--- src/rtl/ifu.sv ---
// ----------------------------------------------------------------------------
// ifu -- instruction fetch unit
//
// Holds the fetch PC and keeps at most one 32-bit fetch outstanding on the
// instruction memory port. Returned instructions are buffered with their PC
// in a QDEPTH-entry FIFO that feeds the decode stage. A redirect from execute
// flushes the FIFO and restarts fetch at the (word-aligned) target; a request
// already on the bus is allowed to complete and its response is discarded.
//
// Optional feature (macro IFU_RESP_BYPASS_EN):
//   defined   - with the FIFO empty, a live response is forwarded to decode in
//               the same cycle and is only buffered if decode does not take it.
//   undefined - decode outputs come only from FIFO registers.
//
// Ports:
//   clk, rst_n          clock, asynchronous active-low reset
//   o_imem_req_valid    fetch request valid
//   i_imem_req_ready    memory accepts the request
//   o_imem_addr         fetch address (4-byte aligned)
//   i_imem_resp_valid   fetch response valid (one per accepted request)
//   i_imem_resp_data    fetched instruction
//   i_redirect          flush and restart fetch
//   i_redirect_pc       redirect target
//   o_valid             instruction available to decode
//   o_insn, o_pc        instruction and its PC
//   i_ready             decode consumes o_insn this cycle
// ----------------------------------------------------------------------------
module ifu #(
    parameter logic [63:0] RESET_PC = 64'h8000_0000,
    parameter int          QDEPTH   = 2
) (
    input  logic        clk,
    input  logic        rst_n,
    output logic        o_imem_req_valid,
    input  logic        i_imem_req_ready,
    output logic [63:0] o_imem_addr,
    input  logic        i_imem_resp_valid,
    input  logic [31:0] i_imem_resp_data,
    input  logic        i_redirect,
    input  logic [63:0] i_redirect_pc,
    output logic        o_valid,
    output logic [31:0] o_insn,
    output logic [63:0] o_pc,
    input  logic        i_ready
);

    localparam int PTR_W = $clog2(QDEPTH);
    localparam int CNT_W = PTR_W + 1;
    localparam logic [CNT_W-1:0] DEPTH_C = CNT_W'(QDEPTH);

    typedef enum logic [1:0] {
        ST_IDLE = 2'd0,
        ST_REQ  = 2'd1,
        ST_WAIT = 2'd2
    } state_e;

    state_e           state_q, state_d;
    logic [63:0]      pc_q, pc_d;
    logic [63:0]      req_addr_q, req_addr_d;
    logic             drop_q, drop_d;
    logic [CNT_W-1:0] cnt_q, cnt_d;
    logic [PTR_W-1:0] rd_ptr_q, wr_ptr_q;
    logic [31:0]      fifo_insn_q [QDEPTH];
    logic [63:0]      fifo_pc_q   [QDEPTH];

    logic req_fire;
    logic resp_fire;
    logic head_valid;
    logic push;
    logic pop;
    logic space_ok;
    logic unused_redir_lsb;

    assign unused_redir_lsb = ^i_redirect_pc[1:0];

    assign req_fire   = o_imem_req_valid && i_imem_req_ready;
    assign resp_fire  = (state_q == ST_WAIT) && i_imem_resp_valid;
    assign head_valid = (cnt_q != '0);

`ifdef IFU_RESP_BYPASS_EN
    logic bypass_act;

    assign bypass_act = resp_fire && !drop_q && !i_redirect && !head_valid;
    // A bypassed response that decode takes immediately never enters the FIFO.
    assign push       = resp_fire && !drop_q && !i_redirect && !(bypass_act && i_ready);
    assign pop        = head_valid && i_ready && !i_redirect;
    assign o_valid    = head_valid || bypass_act;
    assign o_insn     = bypass_act ? i_imem_resp_data : fifo_insn_q[rd_ptr_q];
    assign o_pc       = bypass_act ? req_addr_q : fifo_pc_q[rd_ptr_q];
`else
    assign push       = resp_fire && !drop_q && !i_redirect;
    assign pop        = head_valid && i_ready && !i_redirect;
    assign o_valid    = head_valid;
    assign o_insn     = fifo_insn_q[rd_ptr_q];
    assign o_pc       = fifo_pc_q[rd_ptr_q];
`endif

    // Occupancy after this cycle's push/pop; a redirect empties the FIFO.
    always_comb begin
        cnt_d = cnt_q;
        if (i_redirect) begin
            cnt_d = '0;
        end else begin
            unique case ({push, pop})
                2'b10:   cnt_d = cnt_q + CNT_W'(1);
                2'b01:   cnt_d = cnt_q - CNT_W'(1);
                default: cnt_d = cnt_q;
            endcase
        end
    end

    // With one fetch outstanding at most, a free slot now is a slot for its response.
    assign space_ok = (cnt_d < DEPTH_C);

    // FSM: state register
    always_ff @(posedge clk or negedge rst_n) begin
        if (!rst_n) begin
            state_q <= ST_IDLE;
        end else begin
            state_q <= state_d;
        end
    end

    // FSM: next state
    always_comb begin
        state_d = state_q;
        unique case (state_q)
            ST_IDLE: if (space_ok) state_d = ST_REQ;
            ST_REQ:  if (req_fire) state_d = ST_WAIT;
            ST_WAIT: if (i_imem_resp_valid) state_d = space_ok ? ST_REQ : ST_IDLE;
            default: state_d = ST_IDLE;
        endcase
    end

    // FSM: outputs
    always_comb begin
        o_imem_req_valid = (state_q == ST_REQ);
    end

    assign o_imem_addr = req_addr_q;

    // PC, drop flag and the latched request address.
    always_comb begin
        pc_d       = pc_q;
        drop_d     = drop_q;
        req_addr_d = req_addr_q;
        // A stale request (drop set) must not advance the redirected PC.
        if ((state_q == ST_REQ) && req_fire && !drop_q) begin
            pc_d = pc_q + 64'd4;
        end
        if (resp_fire) begin
            drop_d = 1'b0;
        end
        if (i_redirect) begin
            pc_d = {i_redirect_pc[63:2], 2'b00};
            // The bus request cannot be retracted: its response must be discarded,
            // unless that response is arriving right now.
            if ((state_q == ST_REQ) || ((state_q == ST_WAIT) && !i_imem_resp_valid)) begin
                drop_d = 1'b1;
            end
        end
        // The address is frozen for the whole REQ phase.
        if ((state_d == ST_REQ) && (state_q != ST_REQ)) begin
            req_addr_d = pc_d;
        end
    end

    always_ff @(posedge clk or negedge rst_n) begin
        if (!rst_n) begin
            pc_q       <= RESET_PC;
            req_addr_q <= RESET_PC;
            drop_q     <= 1'b0;
            cnt_q      <= '0;
        end else begin
            pc_q       <= pc_d;
            req_addr_q <= req_addr_d;
            drop_q     <= drop_d;
            cnt_q      <= cnt_d;
        end
    end

    always_ff @(posedge clk or negedge rst_n) begin
        if (!rst_n) begin
            rd_ptr_q <= '0;
            wr_ptr_q <= '0;
            for (int i = 0; i < QDEPTH; i++) begin
                fifo_insn_q[i] <= '0;
                fifo_pc_q[i]   <= RESET_PC;
            end
        end else begin
            if (push) begin
                fifo_insn_q[wr_ptr_q] <= i_imem_resp_data;
                fifo_pc_q[wr_ptr_q]   <= req_addr_q;
            end
            if (i_redirect) begin
                rd_ptr_q <= '0;
                wr_ptr_q <= '0;
            end else begin
                if (push) wr_ptr_q <= wr_ptr_q + PTR_W'(1);
                if (pop)  rd_ptr_q <= rd_ptr_q + PTR_W'(1);
            end
        end
    end

endmodule

--- config.mk ---
export PLATFORM = asap7
export DESIGN_NAME = ifu
export DESIGN_NICKNAME = d
export VERILOG_FILES = /design/src/rtl/ifu.sv
export SDC_FILE = /design/constraint.sdc
export NUM_CORES = 1
export LEC_CHECK = 0
export BUFFER_PORTS_ARGS = -buffer_cell BUFx2_ASAP7_75t_R
export CORE_ASPECT_RATIO = 0.6
export CORE_MARGIN = 0.75
export CORE_UTILIZATION = 53
export CORNER = TC
export DETAILED_ROUTE_END_ITERATION = 16
export GPL_TIMING_DRIVEN = 1
export PLACE_DENSITY_LB_ADDON = 0.12
export SLEW_MARGIN = 15
export SYNTH_ARGS = -nofsm -noshare
export SYNTH_HDL_FRONTEND = slang
export SYNTH_SLANG_ARGS = --single-unit
--- constraint.sdc ---
# times in ps, capacitances in fF
create_clock -name clk -period 310 [get_ports clk]
set_input_delay 31 -clock clk [delete_from_list [all_inputs] [get_ports clk]]
set_output_delay 31 -clock clk [all_outputs]
set_load 5 [all_outputs]
# After elaboration in Yosys (flattened, before gate mapping)
# Index checks and enable logic that the tools add are counted.
[totals]
output_inout_bits = 162
reg_bits = 327
[classes]
n_lt_le_gt_ge = 4
reduce_logical = 19
n_bitwise = 2
addsub = 5
n_mux = 28
n_eq_ne = 6
[ops]
columns = ["operator", "count"]
rows = [
  ["64-bit 2-to-1 mux", 6],
  ["128-bit bitwise mux", 1],
  ["32-bit 2-to-1 mux", 4],
  ["64-bit by 3-bit adder with 64-bit output (second input constant)", 1],
  ["64-bit bitwise mux", 1],
  ["64-bit demux with 1-bit select", 1],
  ["32-bit demux with 1-bit select", 1],
  ["1-bit logical AND", 11],
  ["1-bit 2-to-1 mux", 8],
  ["2-bit 2-to-1 mux", 4],
  ["2-bit by 1-bit equality test with 1-bit output (second input constant)", 3],
  ["2-bit one-hot mux with 3 select lines", 1],
  ["2-bit nonzero test", 3],
  ["2-bit equality test (second input constant)", 2],
  ["2-bit >= comparator (second input constant)", 2],
  ["1-bit inverter with 2-bit output", 2],
  ["2-bit one-hot mux with 2 select lines", 1],
  ["1-bit zero test", 3],
  ["1-bit adder (second input constant)", 2],
  ["2-bit by 1-bit adder with 2-bit output (second input constant)", 1],
  ["2-bit zero test", 1],
  ["2-bit by 1-bit less-than comparator with 1-bit output (second input constant)", 1],
  ["2-bit less-than comparator (second input constant)", 1],
  ["2-bit by 1-bit != test with 1-bit output (second input constant)", 1],
  ["2 further kinds", 2],
]

# Depth between registers and ports, before layout
# Gate-level depths: netlist of the first run.
[logic_depth]
ltp_word = 13
ltp_mapped = 9
ltp_nobuf = 6

# Worst setup path after synthesis of the first run
# Ideal clock, no wire load.
[synth_timing]
path_type = "flip-flop to flip-flop"
start = "register pc_q[11]"
end = "register req_addr_q[49] (netlist: o_imem_addr[49])"
arrival_time_ps = 335.7
setup_slack_ps = -44.7
required_time_ps = 291.0
path_stages_with_launch = 7
path_buffers = 0
setup_ps = 19.0
cell_sequence = "DFFASRHQNx1 OR4x1 OR5x1 OR3x1 OR5x1 NOR3x1 OA31x2"
[synth_via]
elab_chain_cells = 3
[synth_lines]
columns = ["element", "line_no", "source"]
rows = [
  ["start: declaration", "58", "logic [63:0] pc_q, pc_d;"],
  ["start signal: assignment", "175", "pc_q <= pc_d;"],
  ["64-bit by 3-bit adder with 64-bit output", "149", "pc_d = pc_q + 64'd4;"],
  ["64-bit 2-to-1 mux", "148", "if ((state_q == ST_REQ) && req_fire && !drop_q) begin"],
  ["64-bit 2-to-1 mux", "154", "if (i_redirect) begin"],
  ["end signal: assignment", "176", "req_addr_q <= req_addr_d;"],
  ["end: declaration", "59", "logic [63:0] req_addr_q, req_addr_d;"],
]
# Every way passes these cells.
# A chain may end at the register's enable or synchronous reset.

# Worst setup path after layout of the first run
[layout_timing]
start = "register pc_q[10]"
end = "register pc_q[63]"
[layout_via]
elab_chain_cells = 3
[layout_lines]
columns = ["element", "line_no"]
rows = [
  ["64-bit by 3-bit adder with 64-bit output", "149"],
  ["64-bit 2-to-1 mux", "148"],
  ["64-bit 2-to-1 mux", "154"],
  ["via pc_d[63]", "58"],
]
# The timed path passes the listed nets, and every way through them passes these cells.

==> impl_results.md, run 1 <==
* Seq/Total Area, Yosys at approximately 50%
* Hold/Removal Path Class: in -> reg
* Clock Power Share at 15.9%
* Fmax at 2863 MHz
* Setup slack at placement at -46.84 ps
* Seq pwr share at 32.8%
* CTS Buffer Depth at 3
* Combinational share of power at approximately 51%
* Status: complete, but fails checks
* Number of iterations in the first detailed-routing pass at 4
* DRC at 0
* CP Cell Sequence: OR4x1, OR2x2, BUFx3, OR5x1, BUFx6f, OR4x1, XNOR2x1, AO21x1
* Nets at 2,812
* First-pass GRT wire length at 9814 um
* Vias/cell at 7.143
* Most numerous cell in the Yosys netlist: DFFASRHQNx1
* Yosys top cell by area: DFFASRHQNx1
* Worst-Margin Slew at 153.9 ps
* Switching Share at between 30 and 40%
* Top cells by count, synth: 327 x DFFASRHQNx1, 278 x NAND2x1, 261 x OA21x2
* Die ar. at 534.6 sq um
* Final Setup Violations at 310
* Setup tns final at -5044 ps
* Avg Synthesized Cell Area at 0.1455 sq um
* Crit path time final at 349.3 ps
* Initial Util at 53.87%
* Gr ovfl total at 0
* Mapped Area at 246.8 sq um
* Leakage at 346.3 nW
* Crit path kind: reg -> reg
* Post-synthesis xor/xnor area fraction at 3.203%
* Post-synth top area share at 50.24%
* Area share of and/or/nand/nor cells after synthesis at about a fifth
* TritonCTS Buffers at 18
* Antenna Nets Post-Route at 0
* Power Density at 16,090 mW/mm^2
* Worst setup SP type: register
* Max stage delay cell, worst path: DFFASRHQNx1
* Final Hold Vio Count at 0
* RSZ-0062 raised after global routing: yes
* Library cells used by synthesis at 29
* Largest net degree at the start of global routing at 59
* Post-route worst setup slack at -39.34 ps
* NetSw at between 2 and 2.5 mW
* Diode count at 0
* Die width at slightly below 30 um
* Ys async rst share at 100.0%
* Max-cap viol count at 0
* Post-synthesis adder-cell area fraction at 0%
* Final Core Density at about 78%
* CP dominant cell by count: OR4x1
* Synth Instances at 1,696
* Max Clock Skew at 9.370 ps
* Slew headroom at 51.89%
* CTS clk-pin slew, worst paths at 19 ps
* CP Capture Type: register
* Proportion of layout cells with a drive suffix above 1 at 50.99%
* I/O pin cnt at 264
* Core area at 458.0 sq um
* Register bit total from synthesis at around 330
* Routed via count at about 21k
* Dpl hpwl at 4279 um
* Failing checks: setup timing
* Main combinational cell family by area after synthesis: simple AND/OR/NAND/NOR gates
* Routed wire per std cell at 2.343 um
* Compound-cell area share of the yosys netlist at roughly a fifth
* Clock sinks at 327
* Worst path arrival time at about 420 ps
* Floorplan row count at 61
* Power Internal at ~3.5 mW
* Area Growth Syn to Fin at 44.36%
* Fin crit share at 112.7%
* Clock Latency Late Sink at 90 ps
* CP Max Fanout at 6
* Area contributors post-synth: DFFASRHQNx1 50%, OA21x2 11%, NAND2x1 9.9%, AO21x1 4.0%, INVx1 3.4%
* CTS tree: built
* Port Buffers at 261
* Max incr delay on CP at between 60 and 70 ps
* CTS root buffer: BUFx8
* Number of global-route vias before repair at ~18k
* Initial drt markers at 497
* Worst vdd ir at 8.516 mV
* Max Slew Vio Count at 0
* Main synth FF type: DFFASRHQNx1
* Fill count at between 2k and 2.5k
* Final wirelength at around 6700 um
* Die height at 18.21 um
* H-tree levels at 1
* GR Util All Layers at 14.38%
* Routability cong. at between 0.6 and 0.7
* Overall power at 5.731 mW
* Worst endpoint required time at 377 ps
* Synth warn at 1
* WHS at 3.113 ps
power by group through the flow:
stage | Sequential [mW] | Combinational [mW] | Clock [mW]
finish | 1.88 | 2.94 | 0.913
global route | 1.90 | 3.04 | 0.947
floorplan | 1.79 | 1.68 | 0
CTS | 1.83 | 2.79 | 0.913
global placement | 1.82 | 2.25 | 0
detailed placement | 1.83 | 2.26 | 0
area by class of cell:
cell class                      instances  area, sq um  share of cell area (%)
Timing Repair Buffer                  773        82.48                   23.16
Inverter                              189        8.325                   2.337
Sequential cell                       327        124.0                   34.80
Clock inverter                          3       0.2479                 0.06958
Multi-Input combinational cell       1074        115.5                   32.41
Clock buffer                           27        6.969                   1.957
Tie cell                              327        14.30                   4.015
Tap cell                              153        4.461                   1.253
worst max-delay path, delay by kind of cell, from the launching register on:
| family | cells | cell delay [ps] |
|---|---|---|
| xor gates and xnor gates | 1 | 14 |
| AOI/OAI and AO/OA | 1 | 20 |
| DFF | 1 | 64 |
| and+or+nand+nor | 4 | 175 |
| buffers and inverters | 2 | 51 |
kinds of logic after synthesis:
group / Yosys count
xor+xnor: 49
compound gates: 443
simple gates: 582
flops: 327
other cells: 1
buf+inv: 294
final timing paths:
path                                    from               to  slack (ps)  cells past startpoint
min in group asynchronous              rst_n         cnt_q[0]          22                      5
max in group asynchronous              rst_n         pc_q[31]         212                      5
hold reg to reg                      pc_q[0]          pc_q[0]          53                      1
setup / recovery                    pc_q[10]         pc_q[63]         -39                      8
hold / removal             i_redirect_pc[47]  o_imem_addr[47]           3                      5
setup reg to reg                    pc_q[10]         pc_q[63]         -39                      8
per-stage QoR:
step           cells  area (sq um)
4_1_cts         2832         342.2
2_1_floorplan   2022         261.5
3_3_place_gp    2494         293.9
6_report        2873         356.2
5_1_grt         2873         356.2
3_5_place_dp    2494         293.9
layer usage:
layer | up-vias | routed length (um) | GRT usage [%]
M1 | 7255 | - | -
M4 | 274 | 1011 | 3.182
M6 | 0 | 5 | 0
M3 | 1767 | 3159 | 27.72
M7 | - | 0 | 0
M5 | 6 | 217 | 2.658
M2 | 11220 | 2339 | 37.46
state kept, by name (all words and copies together), names as in the netlist:
| register | cells |
|---|---|
| state_q | 2 |
| o_imem_addr | 64 |
| drop_q | 1 |
| fifo_pc_q | 128 |
| fifo_insn_q | 64 |
| pc_q | 64 |
| cnt_q | 2 |
| wr_ptr_q | 1 |
| rd_ptr_q | 1 |
repair_timing:
item                                   4_1_cts  5_1_grt
endpoints found under the hold margin      233        2
pin swaps                                  127       91
cloned                                      29       21
hold buffers                               231        2
setup endpoints to repair                  198      291
setup buffers                               50       25
placed cells by master, fill, tap and decap left out, types with 4 or more instances in the layout:
cell         count
OA211x2         13
AOI221x1         9
AO21x2           5
OR2x2           19
AND2x2          77
OA22x2           5
INVx1          186
NAND2x1        143
BUFx3          141
OR4x1           47
BUFx12f         62
OA31x2           4
OR3x2            5
BUFx10           5
OA21x2         261
BUFx4f           8
XOR2x2          20
NAND2x2        135
AOI21x1          7
BUFx8            7
OR5x1           25
OAI21x1         25
AND3x1          17
NOR2x1          35
XNOR2x2         26
BUFx16f         16
DFFASRHQNx1    327
BUFx4            9
NOR2x2           4
TIEHIx1        327
OR3x1           65
BUFx6f         156
BUFx2          396
AO21x1         109
Power figures use the tool's default switching activity.
==> run 2: changes to the inputs <==
--- a/config.mk
+++ b/config.mk
@@ -8,7 +8,7 @@
 export BUFFER_PORTS_ARGS = -buffer_cell BUFx2_ASAP7_75t_R
 export CORE_ASPECT_RATIO = 0.6
 export CORE_MARGIN = 0.75
-export CORE_UTILIZATION = 53
+export CORE_UTILIZATION = 50
 export CORNER = TC
 export DETAILED_ROUTE_END_ITERATION = 16
 export GPL_TIMING_DRIVEN = 1
==> impl_results.md, run 2 (synthesis gave the netlist of run 1 again) <==
* Status: complete, but fails checks (unchanged)
* Failing checks: setup timing (unchanged)
* First-pass GRT wire length at 9606 um (was 9814 um)
* Number of global-route vias before repair at 18.06k (was 18.29k)
* Worst path arrival time at 424 ps (was 416 ps)
* Crit path time final at 355.3 ps (was 349.3 ps)
* Leakage at 311.1 nW (was 346.3 nW)
* CP Max Fanout at 8 (was 6)
* Routed wire per std cell at 2.258 um (was 2.343 um)
* CTS root buffer: BUFx8 (unchanged)
* Initial drt markers at 414 (was 497)
* Max reg flops at 128 (unchanged)
* CTS clk-pin slew, worst paths at 23 ps (was 19 ps)
* Power Density at 16,220 mW/mm^2 (was 16,090 mW/mm^2)
* Final Setup Violations at 207 (was 310)
* Clock Latency Late Sink at 90 ps (about the same)
* CTS Buffer Depth at 3 (unchanged)
* Port Buffers at 261 (unchanged)
* Floorplan row count at 63 (was 61)
* Worst-Margin Slew at 218.9 ps (was 153.9 ps)
* Proportion of layout cells with a drive suffix above 1 at 47.41% (was 50.99%)
* Setup slack at placement at -48.24 ps (was -46.84 ps)
* Die ar. at 564.6 sq um (was 534.6 sq um)
* Area Growth Syn to Fin at 38.72% (was 44.36%)
* RSZ-0062 raised after global routing: yes (unchanged)
* Nets at 2,776 (was 2,812)
* Clock sinks at 327 (unchanged)
* Routability cong. at 0.5997 (was 0.6090)
* CP Capture Type: register (unchanged)
* Number of iterations in the first detailed-routing pass at 4 (unchanged)
* Most common cell after layout, fill and taps aside: BUFx2 (unchanged)
* Routed via count at 20.11k (was 20.52k)
* Dpl hpwl at 4315 um (was 4279 um)
* Core area at 486.8 sq um (was 458.0 sq um)
* Die height at 18.71 um (was 18.21 um)
* Commonest non-fill, non-tap cells in the layout: 401 x BUFx2, 327 x DFFASRHQNx1, 327 x TIEHIx1, 261 x OA21x2, 215 x NAND2x1 (was 396 x BUFx2, 327 x DFFASRHQNx1, 327 x TIEHIx1, 261 x OA21x2, 186 x INVx1)
* Die width at 30.18 um (was 29.36 um)
* Overall power at 5.553 mW (was 5.731 mW)
* Largest net degree at the start of global routing at 63 (was 59)
* TritonCTS Buffers at 18 (unchanged)
* Gr ovfl total at 0 (unchanged)
* Final Hold Vio Count at 0 (unchanged)
* Worst endpoint required time at 378 ps (was 377 ps)
* Diode count at 0 (unchanged)
* Worst setup SP type: register (unchanged)
* Antenna Nets Post-Route at 0 (unchanged)
* Fmax at 2814 MHz (was 2863 MHz)
* Vias/cell at 7.074 (was 7.143)
* H-tree levels at 1 (unchanged)
* CTS tree: built (unchanged)
* I/O pin cnt at 264 (unchanged)
* Most flops, register: fifo_pc_q (unchanged)
* DRC at 0 (unchanged)
* Max Slew Vio Count at 0 (unchanged)
* Slew headroom at 31.59% (was 51.89%)
* Initial Util at 50.69% (was 53.87%)
* Crit path kind: reg -> reg (unchanged)
* Hold/Removal Path Class: in -> reg (unchanged)
* GR Util All Layers at 13.25% (was 14.38%)
* Post-route worst setup slack at -45.35 ps (was -39.34 ps)
* Fin crit share at 114.6% (was 112.7%)
* Worst vdd ir at 10.45 mV (was 8.516 mV)
* Max-cap viol count at 0 (unchanged)
* Final wirelength at 6419 um (was 6732 um)
* Max Clock Skew at 10.14 ps (was 9.370 ps)
[run 2: path summary, 6_finish.rpt]
check / start / slack (ps) / end / cells past startpoint
worst max register to register: pc_q[8] / -45 / pc_q[52] / 7
worst min register to register: pc_q[0] / 53 / pc_q[0] / 1
worst max-delay path: pc_q[8] / -45 / pc_q[52] / 7
max in group asynchronous: rst_n / 208 / fifo_insn_q[22] / 5
worst min-delay path: i_redirect_pc[46] / 0.3 / o_imem_addr[46] / 5
min in group asynchronous: rst_n / 11 / fifo_pc_q[20] / 5
[run 2: area by class of cell]
class | count | area (sq um)
Clock buffer | 28 | 7.013
Clock inverter | 3 | 0.3353
Fill cell | 2528 | 144.5
Inverter | 189 | 8.325
Multi-Input combinational cell | 1074 | 111.1
Sequential cell | 327 | 124.0
Tap cell | 158 | 4.607
Tie cell | 327 | 14.30
Timing Repair Buffer | 737 | 72.61
[run 2: metal layers]
layer  routed length (um)  up-vias  track usage [%]
M7                      0        -                0
M6                      0        0                0
M5                    198        2            2.168
M4                    872      258            3.576
M3                   2936     1573            24.91
M2                   2412    11090            34.93
M1                      -     7184                -
[run 2: what timing repair did]
action / in CTS / in global routing
endpoints found under the hold margin: 249 / 2
setup endpoints to repair: 202 / 239
pin swaps: 83 / 70
gates cloned: 18 / 14
hold buffers: 234 / 2
setup buffers: 40 / 13
[run 2: per-stage QoR]
stage | hold WS (ps) | setup TNS [ps] | instances | area [sq um] | util (%)
after floorplan | 4.332 | -1038 | 2022 | 261.5 | -
after global placement | 36.50 | -1777 | 2498 | 293.9 | 60.37
after detailed placement | 38.70 | -2215 | 2498 | 293.9 | 60.37
after CTS | 0.3223 | -3205 | 2821 | 332.9 | 68.39
after global routing | 1.121 | -5255 | 2843 | 342.3 | 70.31
final | 0.2657 | -3677 | 2843 | 342.3 | 70.31
[run 2: critical path: stages (launching register included)]
cell and delay [ps]:
DFFASRHQNx1 67, OR4x1 50, OR2x2 37, BUFx3 25, OR3x2 49, OR5x1 52
XNOR2x2 31, AO21x1 18
[run 2: power by group]
group | switching [mW] | total (mW) | internal (mW) | leakage (nW)
combinational | 1.37 | 2.79 | 1.43 | 243
clock | 0.442 | 0.918 | 0.476 | 11.2
sequential | 0.341 | 1.84 | 1.50 | 56.7
total | 2.15 | 5.55 | 3.40 | 311
==> run 3: changes to the inputs <==
--- a/config.mk
+++ b/config.mk
@@ -13,6 +13,7 @@
 export DETAILED_ROUTE_END_ITERATION = 16
 export GPL_TIMING_DRIVEN = 1
 export PLACE_DENSITY_LB_ADDON = 0.12
+export SETUP_SLACK_MARGIN = 5.0
 export SLEW_MARGIN = 15
 export SYNTH_ARGS = -nofsm -noshare
 export SYNTH_HDL_FRONTEND = slang
==> impl_results.md, run 3 (synthesis gave the netlist of run 1 again) <==
* Post-route worst setup slack at -37.15 ps (was -45.35 ps)
* Max-cap viol count at 0 (unchanged)
* Number of iterations in the first detailed-routing pass at 4 (unchanged)
* Port Buffers at 261 (unchanged)
* Gr ovfl total at 0 (unchanged)
* CP Max Fanout at 4 (was 8)
* Fin crit share at 112.0% (was 114.6%)
* Routability cong. at 0.6074 (was 0.5997)
* Worst R2R Path Depth at 6 (was 7)
* H-tree levels at 1 (unchanged)
* Die height at 18.71 um (unchanged)
* Floorplan row count at 63 (unchanged)
* Most flops, register: fifo_pc_q (unchanged)
* Fmax at 2881 MHz (was 2814 MHz)
* Clock Power Share at 16.9% (was 16.5%)
* Initial Util at 50.69% (unchanged)
* Routed wire per std cell at 2.290 um (was 2.258 um)
* Max reg flops at 128 (unchanged)
* Most common cell after layout, fill and taps aside: BUFx2 (unchanged)
* Largest net degree at the start of global routing at 62 (was 63)
* Power Internal at 3.408 mW (was 3.401 mW)
* Layout Cells excl Fill at 2,854 (was 2,843)
* Final Setup Violations at 254 (was 207)
* FF-to-FF Start: pc_q[43] (was pc_q[8])
* Failing checks: setup timing (unchanged)
* Initial drt markers at 518 (was 414)
* Worst path arrival time at 415 ps (was 424 ps)
* Area Growth Syn to Fin at 39.82% (was 38.72%)
* Leakage at 318.8 nW (was 311.1 nW)
* CTS tree: built (unchanged)
* GR Util All Layers at 13.34% (was 13.25%)
* Max incr delay on CP at 66 ps (was 67 ps)
* CTS Buffer Depth at 3 (unchanged)
* TritonCTS Buffers at 18 (unchanged)
* Vias/cell at 7.051 (was 7.074)
* Crit path kind: reg -> reg (unchanged)
* I/O pin cnt at 264 (unchanged)
* Core area at 486.8 sq um (unchanged)
* CP dominant cell by count: OR5x1
* Status: complete, but fails checks (unchanged)
* Nets at 2,786 (was 2,776)
* CTS root buffer: BUFx8 (unchanged)
* Final Hold Vio Count at 0 (unchanged)
* Clock Latency Late Sink at 91 ps (was 90 ps)
* Overall power at 5.552 mW (was 5.553 mW)
* Number of global-route vias before repair at 17.97k (was 18.06k)
* CP Capture Type: register (unchanged)
* Proportion of layout cells with a drive suffix above 1 at 47.85% (was 47.41%)
* Seq pwr share at 33.2% (about the same)
* Worst endpoint required time at 377 ps (was 378 ps)
* Max stage delay cell, worst path: OR5x1 (was DFFASRHQNx1)
* NetSw at 2.143 mW (was 2.152 mW)
* DRC at 0 (unchanged)
* Routed via count at 20.12k (was 20.11k)
* Max Clock Skew at 9.521 ps (was 10.14 ps)
* Power Density at 16,090 mW/mm^2 (was 16,220 mW/mm^2)
* Worst vdd ir at 9.226 mV (was 10.45 mV)
* Combinational share of power at 49.9% (was 50.3%)
* WHS at 1.579 ps (was 0.2657 ps)
* Final wirelength at 6536 um (was 6419 um)
* Diode count at 0 (unchanged)
* Worst-Margin Slew at 148.7 ps (was 218.9 ps)
* Setup slack at placement at -48.64 ps (was -48.24 ps)
* Die width at 30.18 um (unchanged)
* Hold/Removal Path Class: in -> async (was in -> reg)
* Switching Share at 38.61% (was 38.75%)
* Clock sinks at 327 (unchanged)
* Placed cells at 2,493 (was 2,498)
* RSZ-0062 raised after global routing: yes (unchanged)
* Fill count at 2,482 (was 2,528)
* Commonest non-fill, non-tap cells in the layout: 396 x BUFx2, 327 x DFFASRHQNx1, 327 x TIEHIx1, 261 x OA21x2, 213 x NAND2x1 (was 401 x BUFx2, 327 x DFFASRHQNx1, 327 x TIEHIx1, 261 x OA21x2, 215 x NAND2x1)
* Worst setup SP type: register (unchanged)
* Slew headroom at 53.54% (was 31.59%)
* Max Slew Vio Count at 0 (unchanged)
* Antenna Nets Post-Route at 0 (unchanged)
* CTS clk-pin slew, worst paths at 19 ps (was 23 ps)
* Crit path time final at 347.1 ps (was 355.3 ps)
* Dpl hpwl at 4292 um (was 4315 um)
* Die ar. at 564.6 sq um (unchanged)
* First-pass GRT wire length at 9605 um (was 9606 um)
* CP Cell Sequence: OR5x1, OR4x1, OR5x1, OR5x1, XNOR2x1, AO21x1 (was OR4x1, OR2x2, BUFx3, OR3x2, OR5x1, XNOR2x2, AO21x1)
* Critical Path Start: pc_q[43] (was pc_q[8])
## run 3: power by group through the flow
stage | sequential (mW) | combinational (mW) | clock [mW]
floorplan | 1.79 | 1.68 | 0
global placement | 1.82 | 2.24 | 0
detailed placement | 1.83 | 2.26 | 0
CTS | 1.83 | 2.65 | 0.940
global route | 1.86 | 2.87 | 0.975
finish | 1.84 | 2.77 | 0.939
## run 3: final timing paths
path                              endpoint  slack (ps)
max in group asynchronous  o_imem_addr[31]         204
min reg2reg                        pc_q[0]          53
max                               pc_q[61]         -37
max reg2reg                       pc_q[61]         -37
min                          fifo_pc_q[85]           2
min in group clk                  pc_q[38]           2
## run 3: per-stage QoR
stage / util, % / TNS (ps) / instance area, sq um
2_1_floorplan: - / -1038 / 261.7
3_3_place_gp: 60.28 / -1824 / 293.5
3_5_place_dp: 60.28 / -2094 / 293.5
4_1_cts: 68.91 / -2939 / 335.5
5_1_grt: 70.87 / -6108 / 345.0
6_report: 70.87 / -4232 / 345.0
## run 3: worst max-delay path: cells and delay by family, from the launching register on
family	cells	cell delay [ps]
xor gates and xnor gates	1	15
and+or+nand+nor	4	225
AOI/OAI and AO/OA	1	20
DFF	1	63
## run 3: area by class of cell
class                   instances  area [sq um]  area share (%)
flip-flops and latches        327         124.0           35.93
multi-input cells            1074         111.3           32.25
repair buffers                747         74.88           21.70
tie cells                     327         14.30           4.146
inverters                     189         8.354           2.421
clock buffers                  32         7.640           2.214
well taps                     158         4.607           1.335
## run 3: metal layers
layer / wire, um / vias to the layer above / global-route usage [%]
M1: - / 7203 / -
M2: 2424 / 11010 / 35.80
M3: 2956 / 1654 / 24.92
M4: 954 / 253 / 3.315
M5: 200 / 0 / 1.978
M6: 0 / 0 / 0
M7: 0 / - / 0
## run 3: timing repair
| item | 4_1_cts | 5_1_grt |
|---|---|---|
| setup buffers | 50 | 20 |
| pin swaps | 100 | 45 |
| hold buffers | 230 | 1 |
| cloned | 17 | 16 |
| hold endpoints to repair | 230 | 1 |
| endpoints found under the setup margin | 294 | 374 |
